## src/rtl/bcd_down_timer.sv

```systemverilog
// bcd_down_timer: cascadable multi-digit BCD countdown timer.
// A loaded decimal value is decremented once per enable tick while running,
// stopping at zero with a one-cycle done pulse. With AUTO_RELOAD set, the
// last loaded value is restored on the tick after expiry and counting goes on.
module bcd_down_timer #(
  parameter int DIGITS      = 2,
  parameter bit AUTO_RELOAD = 1'b0
) (
  input  logic                clk,
  input  logic                rst,
  input  logic                load,
  input  logic [4*DIGITS-1:0] load_val,
  input  logic                start,
  input  logic                pause,
  input  logic                en,
  output logic [4*DIGITS-1:0] cnt,
  output logic                zero,
  output logic                done,
  output logic                running,
  output logic                bcd_err
);

  localparam int W = 4 * DIGITS;

  typedef enum logic [1:0] {
    S_IDLE    = 2'd0,
    S_RUN     = 2'd1,
    S_EXPIRED = 2'd2
  } state_t;

  state_t         state_q, state_d;
  logic [W-1:0]   cnt_q, cnt_d;
  logic [W-1:0]   reload_q, reload_d;
  logic           done_q, done_d;
  logic           bcd_err_q, bcd_err_d;

  logic [W-1:0]      load_clean;
  logic [DIGITS-1:0] digit_bad;
  logic [W-1:0]      cnt_dec;
  logic [DIGITS-1:0] borrow;
  logic              cnt_zero;
  logic              cnt_one;
  logic              expire;

  assign cnt_zero  = (cnt_q == '0);
  assign cnt_one   = (cnt_q == W'(1));
  assign borrow[0] = 1'b1;

  // Per-digit load clamping and ripple-borrow BCD decrement.
  generate
    for (genvar gi = 0; gi < DIGITS; gi++) begin : g_digit
      assign digit_bad[gi]          = (load_val[4*gi +: 4] > 4'd9);
      assign load_clean[4*gi +: 4]  = digit_bad[gi] ? 4'd9 : load_val[4*gi +: 4];
      // A borrowed-from zero digit wraps to 9 and passes the borrow upward;
      // digits above the highest borrow keep their value.
      assign cnt_dec[4*gi +: 4] = !borrow[gi]              ? cnt_q[4*gi +: 4] :
                                  (cnt_q[4*gi +: 4] == 4'd0) ? 4'd9 :
                                  (cnt_q[4*gi +: 4] - 4'd1);
      if (gi < DIGITS - 1) begin : g_borrow
        assign borrow[gi+1] = borrow[gi] && (cnt_q[4*gi +: 4] == 4'd0);
      end
    end
  endgenerate

  // Next-state logic: load > start > pause > en, with expiry raising done.
  always_comb begin
    state_d   = state_q;
    cnt_d     = cnt_q;
    reload_d  = reload_q;
    bcd_err_d = 1'b0;
    expire    = 1'b0;

    if (load) begin
      cnt_d     = load_clean;
      reload_d  = load_clean;
      state_d   = S_IDLE;
      bcd_err_d = |digit_bad;
    end else begin
      case (state_q)
        S_IDLE: begin
          if (start) begin
            if (cnt_zero) begin
              state_d = S_EXPIRED;
              expire  = 1'b1;
            end else begin
              state_d = S_RUN;
            end
          end
        end
        S_RUN: begin
          if (start) begin
            // Already running: start consumes the cycle, nothing changes.
            state_d = S_RUN;
          end else if (pause) begin
            state_d = S_IDLE;
          end else if (en) begin
            if (cnt_zero) begin
              // Only reachable with auto-reload, on the tick after expiry.
              if (AUTO_RELOAD && (reload_q != '0)) begin
                cnt_d = reload_q;
              end else begin
                expire = 1'b1;
                if (!AUTO_RELOAD) begin
                  state_d = S_EXPIRED;
                end
              end
            end else if (cnt_one) begin
              cnt_d  = '0;
              expire = 1'b1;
              if (!AUTO_RELOAD) begin
                state_d = S_EXPIRED;
              end
            end else begin
              cnt_d = cnt_dec;
            end
          end
        end
        S_EXPIRED: begin
          if (start) begin
            expire = 1'b1;
          end
        end
        default: begin
          state_d = S_IDLE;
        end
      endcase
    end

    // done must never stay high for two cycles in a row.
    done_d = expire && !done_q;
  end

  // State and output registers with synchronous reset.
  always_ff @(posedge clk) begin
    if (rst) begin
      state_q   <= S_IDLE;
      cnt_q     <= '0;
      reload_q  <= '0;
      done_q    <= 1'b0;
      bcd_err_q <= 1'b0;
    end else begin
      state_q   <= state_d;
      cnt_q     <= cnt_d;
      reload_q  <= reload_d;
      done_q    <= done_d;
      bcd_err_q <= bcd_err_d;
    end
  end

  assign cnt     = cnt_q;
  assign zero    = cnt_zero;
  assign done    = done_q;
  assign running = (state_q == S_RUN);
  assign bcd_err = bcd_err_q;

endmodule

```

## config.mk

```make
export PLATFORM = asap7
export DESIGN_NAME = bcd_down_timer
export DESIGN_NICKNAME = d
export VERILOG_FILES = /design/src/rtl/bcd_down_timer.sv
export SDC_FILE = /design/constraint.sdc
export NUM_CORES = 1
export LEC_CHECK = 0
export BUFFER_PORTS_ARGS = -buffer_cell BUFx2_ASAP7_75t_R
export CAP_MARGIN = 30
export CORE_MARGIN = 1
export CORE_UTILIZATION = 30
export CORNER = WC
export DETAILED_ROUTE_END_ITERATION = 8
export HOLD_SLACK_MARGIN = 15.0
export PLACE_DENSITY = 0.5
export SYNTH_ARGS = -nofsm -noshare
export SYNTH_HDL_FRONTEND = slang
export SYNTH_SLANG_ARGS = --single-unit
export TNS_END_PERCENT = 10
```

## constraint.sdc

```tcl
# times in ps, capacitances in fF
create_clock -name clk -period 485 [get_ports clk]
set_clock_uncertainty 5 [all_clocks]
set_input_delay 48.5 -clock clk [delete_from_list [all_inputs] [get_ports clk]]
set_output_delay 48.5 -clock clk [all_outputs]
set_load 0.5 [all_outputs]
```

## asap7_excerpts/config.mk

```make
# From asap7/config.mk (excerpt)
# A value set with ?= is a default, which the design's own settings replace.
export DONT_USE_CELLS          = *x1p*_ASAP7* *xp*_ASAP7*
export DONT_USE_CELLS          += SDF* ICG*
export IO_PLACER_H             ?= M4
export IO_PLACER_V             ?= M5
export MIN_ROUTING_LAYER       ?= M2
export MIN_CLK_ROUTING_LAYER   ?= M4
export MAX_ROUTING_LAYER       ?= M7
```

## asap7_excerpts/tech.lef

```lef
# From asap7/lef/asap7_tech_1x_201209.lef (excerpt)
LAYER M1
  TYPE ROUTING ;
  DIRECTION VERTICAL ;
  PITCH 0.036 ;
  WIDTH 0.018 ;
END M1
LAYER M2
  TYPE ROUTING ;
  DIRECTION HORIZONTAL ;
  WIDTH 0.018 ;
  PITCH 0.045 0.036 ;
END M2
LAYER M3
  TYPE ROUTING ;
  DIRECTION VERTICAL ;
  PITCH 0.036 ;
  WIDTH 0.018 ;
END M3
LAYER M4
  TYPE ROUTING ;
  DIRECTION HORIZONTAL ;
  PITCH 0.048 ;
  WIDTH 0.024 ;
END M4
LAYER M5
  TYPE ROUTING ;
  DIRECTION VERTICAL ;
  PITCH 0.048 ;
  WIDTH 0.024 ;
END M5
LAYER M6
  TYPE ROUTING ;
  DIRECTION HORIZONTAL ;
  PITCH 0.064 ;
  WIDTH 0.032 ;
END M6
LAYER M7
  TYPE ROUTING ;
  DIRECTION VERTICAL ;
  PITCH 0.064 ;
  WIDTH 0.032 ;
  TYPE ROUTING ;
  DIRECTION VERTICAL ;
END M7
# From asap7/lef/asap7sc7p5t_28_R_1x_220121a.lef (excerpt)
SITE asap7sc7p5t
  CLASS CORE ;
  SIZE 0.054 BY 0.270 ;
END asap7sc7p5t
```

## asap7_excerpts/setRC.tcl

```tcl
# From asap7/setRC.tcl (excerpt)
# Resistance in kohm and capacitance in fF, per um of wire. Final timing uses extracted values instead.
set_layer_rc -layer M2 -resistance 4.62311E-02 -capacitance 1.84542E-01
set_layer_rc -layer M3 -resistance 3.63251E-02 -capacitance 1.53955E-01
set_layer_rc -layer M4 -resistance 2.03083E-02 -capacitance 1.89434E-01
set_layer_rc -layer M5 -resistance 1.93005E-02 -capacitance 1.71593E-01
set_layer_rc -layer M6 -resistance 1.18619E-02 -capacitance 1.76146E-01
set_layer_rc -layer M7 -resistance 1.25311E-02 -capacitance 1.47030E-01
set_wire_rc -signal -resistance 3.23151E-02 -capacitance 1.73323E-01
set_wire_rc -clock -resistance 5.13971E-02 -capacitance 1.44549E-01
```

## asap7_excerpts/cells.lib

```liberty
/* An excerpt, not the whole library; the values are those that the flow read. Cells: for some kinds
   of gate, the type with the most instances after synthesis of run 1. Some cells of the worst setup
   path after layout of run 1 are included. Delay tables are given for some arcs of that path. Of an
   arc's conditions, only those that set its delay on the path are kept. Units and nominal
   conditions, the same in each file, are given once. Other cells, attributes and tables are
   omitted. */
/* asap7/lib/NLDM/asap7sc7p5t_AO_RVT_SS_nldm_211120.lib.gz */
library (asap7sc7p5t_AO_RVT_SS_nldm_211120) {
  delay_model : table_lookup;
  capacitive_load_unit (1,ff);
  leakage_power_unit : "1pW";
  time_unit : "1ps";
  voltage_unit : "1V";
  nom_temperature : 100;
  nom_voltage : 0.63;
  operating_conditions (PVT_0P63V_100C) {
    process : 1;
    temperature : 100;
    voltage : 0.63;
  }
  lu_table_template (delay_template_7x7_x1) {
    variable_1 : input_net_transition;
    variable_2 : total_output_net_capacitance;
  }
  cell (AO21x1_ASAP7_75t_R) {
    area : 0.08748;
    leakage_power () {
      value : 1595.57;
    }
    pin (Y) {
      direction : output;
      function : "(A1 * A2) + (B)";
      timing () {
        related_pin : "A2";
        timing_sense : positive_unate;
        timing_type : combinational;
        cell_fall (delay_template_7x7_x1) {
          index_1 ("5, 10, 20, 40, 80, 160, 320");
          index_2 ("0.72, 1.44, 2.88, 5.76, 11.52, 23.04, 46.08");
          values ( \
            "28.6796, 33.2512, 41.1163, 55.5401, 83.5719, 139.281, 250.574", \
            "29.8134, 34.3991, 42.2846, 56.7174, 84.7505, 140.468, 251.76", \
            "32.7014, 37.2763, 45.1823, 59.6192, 87.6683, 143.397, 254.684", \
            "38.4522, 42.9665, 50.8931, 65.2625, 93.3159, 149.058, 260.358", \
            "46.2973, 51.1757, 59.4184, 74.1947, 102.324, 158.032, 269.329", \
            "57.0604, 62.2124, 70.5925, 85.4702, 114.114, 170.025, 281.293", \
            "71.4606, 76.9944, 85.8811, 101.054, 129.435, 185.429, 296.743" \
          );
        }
      }
    }
    pin (A1) {
      direction : input;
      capacitance : 0.514506;
    }
    pin (A2) {
      direction : input;
      capacitance : 0.528252;
    }
    pin (B) {
      direction : input;
      capacitance : 0.529141;
    }
  }
}
/* asap7/lib/NLDM/asap7sc7p5t_INVBUF_RVT_SS_nldm_220122.lib.gz */
library (asap7sc7p5t_INVBUF_RVT_SS_nldm_211120) {
  cell (INVx1_ASAP7_75t_R) {
    area : 0.04374;
    leakage_power () {
      value : 707.158;
    }
    pin (Y) {
      direction : output;
      function : "!A";
    }
    pin (A) {
      direction : input;
      capacitance : 0.578766;
    }
  }
}
/* asap7/lib/NLDM/asap7sc7p5t_SEQ_RVT_SS_nldm_220123.lib */
library (asap7sc7p5t_SEQ_RVT_SS_nldm_220123) {
  lu_table_template (delay_template_7x7) {
    variable_1 : input_net_transition;
    variable_2 : total_output_net_capacitance;
  }
  cell (DFFHQNx1_ASAP7_75t_R) {
    area : 0.2916;
    leakage_power () {
      value : 3148.24;
    }
    pin (QN) {
      direction : output;
      function : "IQN";
      timing () {
        related_pin : "CLK";
        timing_sense : non_unate;
        timing_type : rising_edge;
        cell_rise (delay_template_7x7) {
          index_1 ("5, 10, 20, 40, 80, 160, 320");
          index_2 ("0.72, 1.44, 2.88, 5.76, 11.52, 23.04, 46.08");
          values ( \
            "68.8935, 76.5347, 89.0468, 110.158, 148.157, 222.098, 369.315", \
            "70.7005, 78.3365, 90.8545, 111.962, 149.964, 223.905, 371.122", \
            "74.3807, 82.0118, 94.5251, 115.641, 153.635, 227.579, 374.803", \
            "81.1795, 88.81, 101.323, 122.435, 160.434, 234.392, 381.591", \
            "91.51, 99.1698, 111.686, 132.8, 170.79, 244.732, 391.961", \
            "106.218, 113.873, 126.389, 147.51, 185.513, 259.439, 406.666", \
            "126.752, 134.408, 146.944, 168.06, 206.058, 280.033, 427.459" \
          );
        }
      }
    }
    pin (CLK) {
      direction : input;
      capacitance : 0.446638;
    }
    pin (D) {
      direction : input;
      capacitance : 0.524726;
    }
    ff (IQN,IQNN) {
      clocked_on : "CLK";
      next_state : "!D";
    }
  }
}
/* asap7/lib/NLDM/asap7sc7p5t_SIMPLE_RVT_SS_nldm_211120.lib.gz */
library (asap7sc7p5t_SIMPLE_RVT_SS_nldm_211120) {
  lu_table_template (delay_template_7x7_x1) {
    variable_1 : input_net_transition;
    variable_2 : total_output_net_capacitance;
  }
  cell (NAND2x1_ASAP7_75t_R) {
    area : 0.08748;
    leakage_power () {
      value : 1019.9;
    }
    pin (Y) {
      direction : output;
      function : "(!A) + (!B)";
    }
    pin (A) {
      direction : input;
      capacitance : 0.924899;
    }
    pin (B) {
      direction : input;
      capacitance : 0.924444;
    }
  }
  cell (XNOR2x2_ASAP7_75t_R) {
    area : 0.16038;
    pin (Y) {
      direction : output;
      function : "(A * B) + (!A * !B)";
      timing () {
        related_pin : "B";
        timing_sense : negative_unate;
        timing_type : combinational;
        when : "!A";
        cell_fall (delay_template_7x7_x1) {
          index_1 ("5, 10, 20, 40, 80, 160, 320");
          index_2 ("1.44, 2.88, 5.76, 11.52, 23.04, 46.08, 92.16");
          values ( \
            "51.3078, 56.915, 65.9731, 81.4372, 110.101, 166.17, 277.841", \
            "52.9318, 58.5412, 67.5719, 83.0683, 111.733, 167.797, 279.48", \
            "55.9515, 61.5495, 70.5937, 86.0931, 114.759, 170.833, 282.501", \
            "61.3654, 66.9726, 76.0082, 91.496, 120.165, 176.244, 287.913", \
            "69.093, 74.6678, 83.7015, 99.2027, 127.833, 183.915, 295.574", \
            "80.7825, 86.3606, 95.3609, 110.77, 139.363, 195.42, 307.062", \
            "97.6364, 103.203, 112.251, 127.734, 156.332, 212.305, 323.952" \
          );
        }
      }
    }
    pin (A) {
      direction : input;
      capacitance : 0.902191;
    }
    pin (B) {
      direction : input;
      capacitance : 0.858791;
    }
  }
}
```

* Use of the excerpt's cells after synthesis of run 1
Instances and area:
- INVx1 | count 18, area 0.787 um2
- DFFHQNx1 | count 12, area 3.499 um2
- AO21x1 | count 10, area 0.875 um2
- NAND2x1 | count 8, area 0.700 um2
- XNOR2x2 | count 1, area 0.160 um2
- types not in the excerpt (26) | count 66, area 7.261 um2
- all cells | count 115, area 13.282 um2

* Cell delays on the worst setup path of the routed design of run 1
Extracted parasitics: loads include the wires, and delays are computed at the effective capacitance, not at the whole load.
Launch: path type reg2reg, launch clock arrival 60.8 ps
Arcs:
- DFFHQNx1 | arc CLK->QN, edge in and out rise->rise, input wire delay 0.0 ps, slew at the input 36.4 ps, output load 4.00 fF, cell delay 108.2 ps
- AND4x2 | arc B->Y, edge in and out rise->rise, input wire delay 0.2 ps, slew at the input 75.7 ps, output load 5.12 fF, cell delay 83.3 ps
- XNOR2x2 | arc B->Y, edge in and out rise->fall, input wire delay 0.1 ps, slew at the input 54.1 ps, output load 0.59 fF, cell delay 60.8 ps
- AO21x1 | arc A2->Y, edge in and out fall->fall, input wire delay 0.0 ps, slew at the input 14.6 ps, output load 3.18 fF, cell delay 45.1 ps
- OA211x2 | arc C->Y, edge in and out fall->fall, input wire delay 0.2 ps, slew at the input 40.9 ps, output load 0.89 fF, cell delay 65.6 ps
- AOI211x1 | arc B->Y, edge in and out fall->rise, input wire delay 0.1 ps, slew at the input 21.3 ps, output load 0.57 fF, cell delay 21.6 ps
At the end point: data arrival time 446.0 ps, data required time 522.7 ps, slack 76.7 ps

==> results.md, run 1 <==
- Post-route ant nets: 0
- Largest family of logic cells by synthesized area: simple AND/OR/NAND/NOR gates
- Switching Fraction: 31.6%
- Syn Nets: 129
- CTS HTree Levels: 1
- Worst setup EP type: register
- Post-synthesis simple-gate area fraction: 28.4%
- Leak: 179 nW
- Crit path buf inv count: 0
- Worst skew pair latency: 61 ps
- Worst vdd ir: 0.000680 V
- Share of cells above drive strength 1: 41.0%
- Die area: 74.9 um2
- Yosys top cell by area: DFFHQNx1
- Via count: 1123
- Fin util: 37.9%
- First-pass GRT wire length: 492 um
- Worst Setup Start Kind: register
- CTS buffer count: 3
- Actual slew at the worst max-slew pin: 106 ps
- Die Y-Extent: 8.65 um
- Sequential area share after synthesis: 26.3%
- Worst reg-to-reg setup slack: 77 ps
- CTS sink cnt: 12
- Worst hold-check path type: in -> reg
- Slowest cell delay on critical path: 108 ps
- Nets: 155
- Wire per inst: 1.59 um
- NetSw: 19.0 uW
- Setup Buffers After CTS: 0
- CTS resizes: 0
- Top cells by area, synth: DFFHQNx1, AO21x1, INVx1, NAND2x1, OA211x2
- Number of global-route vias before repair: 1120
- Layout area overhead: 21.8%
- Initial Utilization: 31.1%
- Ports: 26
- Worst endpoint data arrival time: 446 ps
- Critical path class: reg -> reg
- Sequential Power Share: 44.3%
- Final hold vios: 0
- Top_reg_cell synth: DFFHQNx1
- DRC: 0
- Logic pwr share: 34.3%
- Die width: 8.65 um
- Reg-to-reg startpoint: cnt[6]$_SDFFE_PP0P_
- Max Fclk: 2450 MHz
- Standard-cell rows: 24
- Pint: 40.9 uW
- Slew headroom: 66.7%
- TritonRoute pass-1 iters: 3
- Largest delay share family, worst path: compound AO/OA/AOI/OAI gates
- GRT overflow: 0
- Core area: 42.7 um2
- Crit path time final: 408 ps
- Clk pin slew, worst setup/hold paths: 36 ps
- Avg Cell Area, Syn: 0.115 um2
- GP Congestion: 0.484
- FF-to-FF path depth: 5
- Post-route setup TNS: 0 ps
- CP max-delay cell: DFFHQNx1
- Unrepaired setup endpoints after global routing: no
- Vias/cell: 6.01
- Post-DP HPWL: 237 um
- GR Util All Layers: 5.12%
- TritonCTS clock tree: done
- Area share of xor/xnor cells in the synthesized design: 4.94%
- Worst hold stages: 3
- Post-synthesis adder-cell area fraction: 0%
- Max-Cap Viols: 0
- CTS Root Cell: BUFx2
- Critical Path RT: 523 ps
- Fill cell count: 236
- Status: finished, final reports clean
- Peak fanout along the critical path: 7
- Pin count of the biggest net entering global routing: 16
- Critical Path, Cell by Cell: AND4x2, XNOR2x2, AO21x1, OA211x2, AOI211x1
- Diodes inserted: 0
- Final Cycle Share: 84.2%
- Port bufs: 25
- Power density cells: 3710 nW/um2
- Seq cells post-synth: 12
- Final setup violation count: 0
- Ys async rst share: 0%
- Compound-cell area share of the yosys netlist: 27.8%
- Reg2reg end: cnt[5]$_SDFFE_PP0P_
- Hold Buf Count CTS: 1
- Max-slew violation count: 0
- WHS Endpoint: cnt[1]$_SDFFE_PP0P_
- Longest Clk Path Bufs: 2
- Syn Inst Count: 115
- Initial DRC count: 12
- Warnings, synthesis: 1
- Synth top area share: 26.3%
- Cell Area, Synth: 13.3 um2
- HP Start: load_val[3]
- Synth unique cells: 31
- WL final: 297 um
- Clk pwr share: 21.5%
## cells in the final DEF (no fill, tap or decap), types with 3 or more instances in the layout
cell,n
INVx1,18
OR3x1,6
OA21x2,6
NOR2x1,4
OA211x2,6
NAND2x1,8
AO32x1,3
AO21x1,10
BUFx2,31
AND3x1,6
AND4x2,4
AOI211x1,3
DFFHQNx1,12
AND4x1,5
## synth_stat cells, drive strengths merged, types with 2 or more instances
cell,n
OA21,6
XOR2,2
DFFHQN,12
OA211,6
AOI211,3
OAI21,2
AND3,6
NOR2,4
NAND2,8
BUF,7
XNOR2,2
AND2,3
AO21,10
OR3,6
AO32,3
AND4,9
INV,20
## worst max path at each step
stage / start / to / slack [ps] / depth (start not counted)
4_1_cts: cnt[6]$_SDFFE_PP0P_ / cnt[5]$_SDFFE_PP0P_ / 78 / 5
3_5_place_dp: cnt[6]$_SDFFE_PP0P_ / cnt[5]$_SDFFE_PP0P_ / 80 / 5
2_1_floorplan: cnt[5]$_SDFFE_PP0P_ / cnt[7]$_SDFFE_PP0P_ / 80 / 6
6_report: cnt[6]$_SDFFE_PP0P_ / cnt[5]$_SDFFE_PP0P_ / 77 / 5
5_1_grt: cnt[6]$_SDFFE_PP0P_ / cnt[5]$_SDFFE_PP0P_ / 67 / 5
3_3_place_gp: cnt[6]$_SDFFE_PP0P_ / cnt[5]$_SDFFE_PP0P_ / 84 / 5
## power groups by stage
stage	Sequential, mW	Combinational (mW)	Clock (mW)
finish	0.0266	0.0206	0.0129
global route	0.0267	0.0217	0.0138
CTS	0.0266	0.0207	0.0132
detailed placement	0.0274	0.0206	0
global placement	0.0274	0.0205	0
floorplan	0.0273	0.0165	0
## per-stage QoR
step	hold WS [ps]	instances	instance area, um2	power (mW)	setup WS (ps)
after floorplan	61.0	115	13.3	0.0438	79.9
after global placement	78.9	183	15.9	0.0480	83.8
after detailed placement	77.8	183	15.9	0.0480	80.3
after CTS	24.4	187	16.2	0.0605	78.3
after global routing	26.5	187	16.2	0.0622	67.5
final	26.4	187	16.2	0.0601	76.7
## state kept, by name, indices dropped and copies added (netlist names)
register and count:
bcd_err 1, done 1, state_q 2, cnt 8
## cell families (layout without fill, tap and decap cells)
group / Yosys count / count (layout)
simple gates: 39 / 39
compound gates: 33 / 33
buf+inv: 27 / 51
flops: 12 / 12
xor+xnor: 4 / 4
## worst register-to-register path: cells and delay by family, from the launching register on
family / cells / stage delay [ps]
AOI/OAI and AO/OA: 3 / 132
xor gates and xnor gates: 1 / 61
DFF: 1 / 108
and+or+nand+nor: 1 / 83
## cell type report
cell class	instances	area, um2	share of cell area, %
multi-input cells	76	8.12	50.2
flip-flops and latches	12	3.50	21.6
repair buffers	28	2.04	12.6
well taps	48	1.40	8.65
inverters	20	0.904	5.59
clock buffers	3	0.219	1.35
## routing by layer
layer  track usage (%)  wire (um)  vias to the layer above
M2                10.8        120                      598
M5                1.77         13                        0
M7                   0          0                        -
M3                10.1        140                       53
M1                   -          -                      456
M6                   0          0                        0
M4                2.29         22                       16
Power figures use the tool's default switching activity.
==> inputs of run 2 (changes only) <==
Settings changed: ABC_AREA set to 1.
Clock period 485 ps to 390 ps, I/O delays scaled along.
==> run 2 against run 1 <==
Largest power group is now combinational logic. Critical path type unchanged. Clock power is 19% higher. Cell area is 19% higher. Highest routed layer unchanged. Hold slack worse by 9.7 ps.
==> results.md, run 2 <==
- First-pass GRT wire length: 485 um
- FF-to-FF path depth: 8
- Sequential area share after synthesis: 24.5%
- CTS HTree Levels: 1
- Critical Path Start: state_q[1]$_SDFFE_PP0P_
- Ys async rst share: 0%
- Area of the multi-input gates: 9.59 um2
- Placed Instances: 206
- Post-DP HPWL: 243 um
- DRC: 0
- Largest register FFs: 8
- GR Util All Layers: 4.85%
- Vias/cell: 5.13
- Post-route setup TNS: 0 ps
- Post-route ant nets: 0
- Top_reg_cell synth: DFFHQNx1
- Worst skew pair latency: 59 ps
- Leak: 214 nW
- Reg-to-reg startpoint: state_q[1]$_SDFFE_PP0P_
- Number of global-route vias before repair: 1206
- Core area: 46.3 um2
- Warnings, synthesis: 1
- Cell Area, Synth: 14.3 um2
- Syn Nets: 139
- TritonRoute pass-1 iters: 2
- Power density cells: 4710 nW/um2
- WHS Endpoint: done$_SDFF_PP0_
- Worst setup EP type: register
- Most common cell after layout, fill and taps aside: BUFx2
- Share of cells above drive strength 1: 39.0%
- Peak fanout along the critical path: 6
- Status: finished, final reports clean
- Critical Path RT: 426 ps
- Final setup violation count: 0
- Final hold vios: 0
- Reg2reg end: cnt[6]$_SDFFE_PP0P_
- Worst reg-to-reg setup slack: 17 ps
- Initial Utilization: 30.9%
- Initial DRC count: 2
- Synth unique cells: 24
- Worst endpoint data arrival time: 409 ps
- Worst Setup Start Kind: register
- Fill cell count: 264
- Seq cells post-synth: 12
- Wire per inst: 1.27 um
- Worst hold-check path type: in -> reg
- Clk pin slew, worst setup/hold paths: 34 ps
- WL final: 281 um
- Standard-cell rows: 25
- TritonCTS clock tree: done
- CTS sink cnt: 12
- Unrepaired setup endpoints after global routing: no
- Critical path class: reg -> reg
- GP Congestion: 0.510
- Top cells by area, synth: DFFHQNx1, AOI21x1, NAND2x1, OAI21x1, NOR2x1
- Port bufs: 25
- Max-slew violation count: 0
- Worst vdd ir: 0.000810 V
- Nets: 188
- Via count: 1138
- Leading cell types in the layout, fill and taps excluded: BUFx2, INVx1, NAND2x1, NOR2x1, AOI21x1
- Max Fclk: 2680 MHz
- Final Power: 90.8 uW
- Most numerous cell in the Yosys netlist: INVx1
- HP Start: start
- Max-Cap Viols: 0
- Longest Clk Path Bufs: 2
- Non-Filler Instances: 222
- Final Cycle Share: 95.6%
- CTS Root Cell: BUFx2
- GRT overflow: 0
- Die area: 79.3 um2
- Pin count of the biggest net entering global routing: 11
- Slew headroom: 71.7%
- Ports: 26
- Actual slew at the worst max-slew pin: 90.7 ps
- Yosys top cell by area: DFFHQNx1
- Most frequent cells after synthesis: INVx1, NAND2x1, AOI21x1, NOR2x1
- CTS buffer count: 3
- Crit path time final: 373 ps
- Die Y-Extent: 8.90 um
- Avg Cell Area, Syn: 0.114 um2
- Layout area overhead: 34.7%
- FF/Latch Area: 3.50 um2
- Synth top area share: 24.5%
- Syn Inst Count: 125
- Die width: 8.90 um
- Diodes inserted: 0
- Worst hold stages: 3
==> run 2: cell types whose count changed in the layout (fill, tap and decap cells not counted), moves of 4 or more <==
cell and change:
OAI21x1 +10, AND4x2 -4, AND4x1 -5, NOR2x1 +10, OR3x1 -5, NAND2x1 +8, OA21x2 -4, AND3x1 -6
OA211x2 -6, AOI21x1 +13, BUFx2 +16
==> run 2: stage by stage <==
| step | cell area, um2 | worst slack, ps | hold WS (ps) | util (%) |
|---|---|---|---|---|
| detailed placement | 17.9 | 16.5 | 79.3 | 38.8 |
| global route | 19.3 | 4.27 | 15.6 | 41.6 |
| finish | 19.3 | 17.2 | 16.7 | 41.6 |
| CTS | 19.0 | 0.222 | 15.7 | 41.0 |
| floorplan | 14.3 | 3.78 | 43.5 | - |
| global placement | 17.9 | 20.1 | 77.9 | 38.8 |
==> run 2: worst max path at each step <==
stage | end | slack (ps)
after floorplan | cnt[4]$_SDFFE_PP0P_ | 4
after global placement | cnt[6]$_SDFFE_PP0P_ | 20
after detailed placement | cnt[5]$_SDFFE_PP0P_ | 17
after CTS | zero | 0.2
after global routing | cnt[7]$_SDFFE_PP0P_ | 4
final | cnt[6]$_SDFFE_PP0P_ | 17
==> run 2: cell type report <==
type                            count  area share [%]
Clock buffer                        3            1.14
Inverter                           22            5.45
Multi-Input combinational cell     89            49.8
Sequential cell                    12            18.2
Tap cell                           50            7.57
Timing Repair Buffer               46            17.9
==> run 2: kinds of logic (layout without fill, tap and decap cells) <==
family	after synthesis	in the layout	share of synthesized area (%)
flip-flops	12	12	24.5
buffers and inverters	24	71	8.87
AND/OR/NAND/NOR	44	44	30.5
AO/OA/AOI/OAI	43	43	33.9
XOR/XNOR	2	2	2.24
==> run 2: critical path, cell delays in order (launching register included) <==
cell	delay, ps
DFFHQNx1	99
INVx4	23
NOR2x2	28
NAND2x2	30
NOR2x1	21
AOI21x1	49
BUFx2	58
OAI21x1	21
AOI21x1	19
==> run 2: layer usage <==
| layer | up-vias | part of all wire (%) | global-route usage, % | wire (um) |
|---|---|---|---|---|
| M1 | 498 | - | - | - |
| M5 | 0 | 2.1 | 1.65 | 6 |
| M3 | 32 | 50 | 9.67 | 140 |
| M2 | 595 | 42 | 10.3 | 117 |
| M4 | 13 | 5.7 | 1.99 | 16 |
| M7 | - | 0 | 0 | 0 |
| M6 | 0 | 0 | 0 | 0 |
==> run 2: what timing repair did <==
action                                  in CTS  in global routing
hold buffers                                 3                  0
setup buffers                                8                  2
gates cloned                                 0                  0
pin swaps                                    4                  4
endpoints found under the setup margin       1                  3
gates resized for setup                      0                  3
endpoints found under the hold margin        7                  0
==> run 2: power breakdown <==
group / internal, mW / total, mW / switching, mW
combinational: 0.0194 / 0.0426 / 0.0230
clock: 0.00618 / 0.0153 / 0.00913
sequential: 0.0314 / 0.0329 / 0.00146
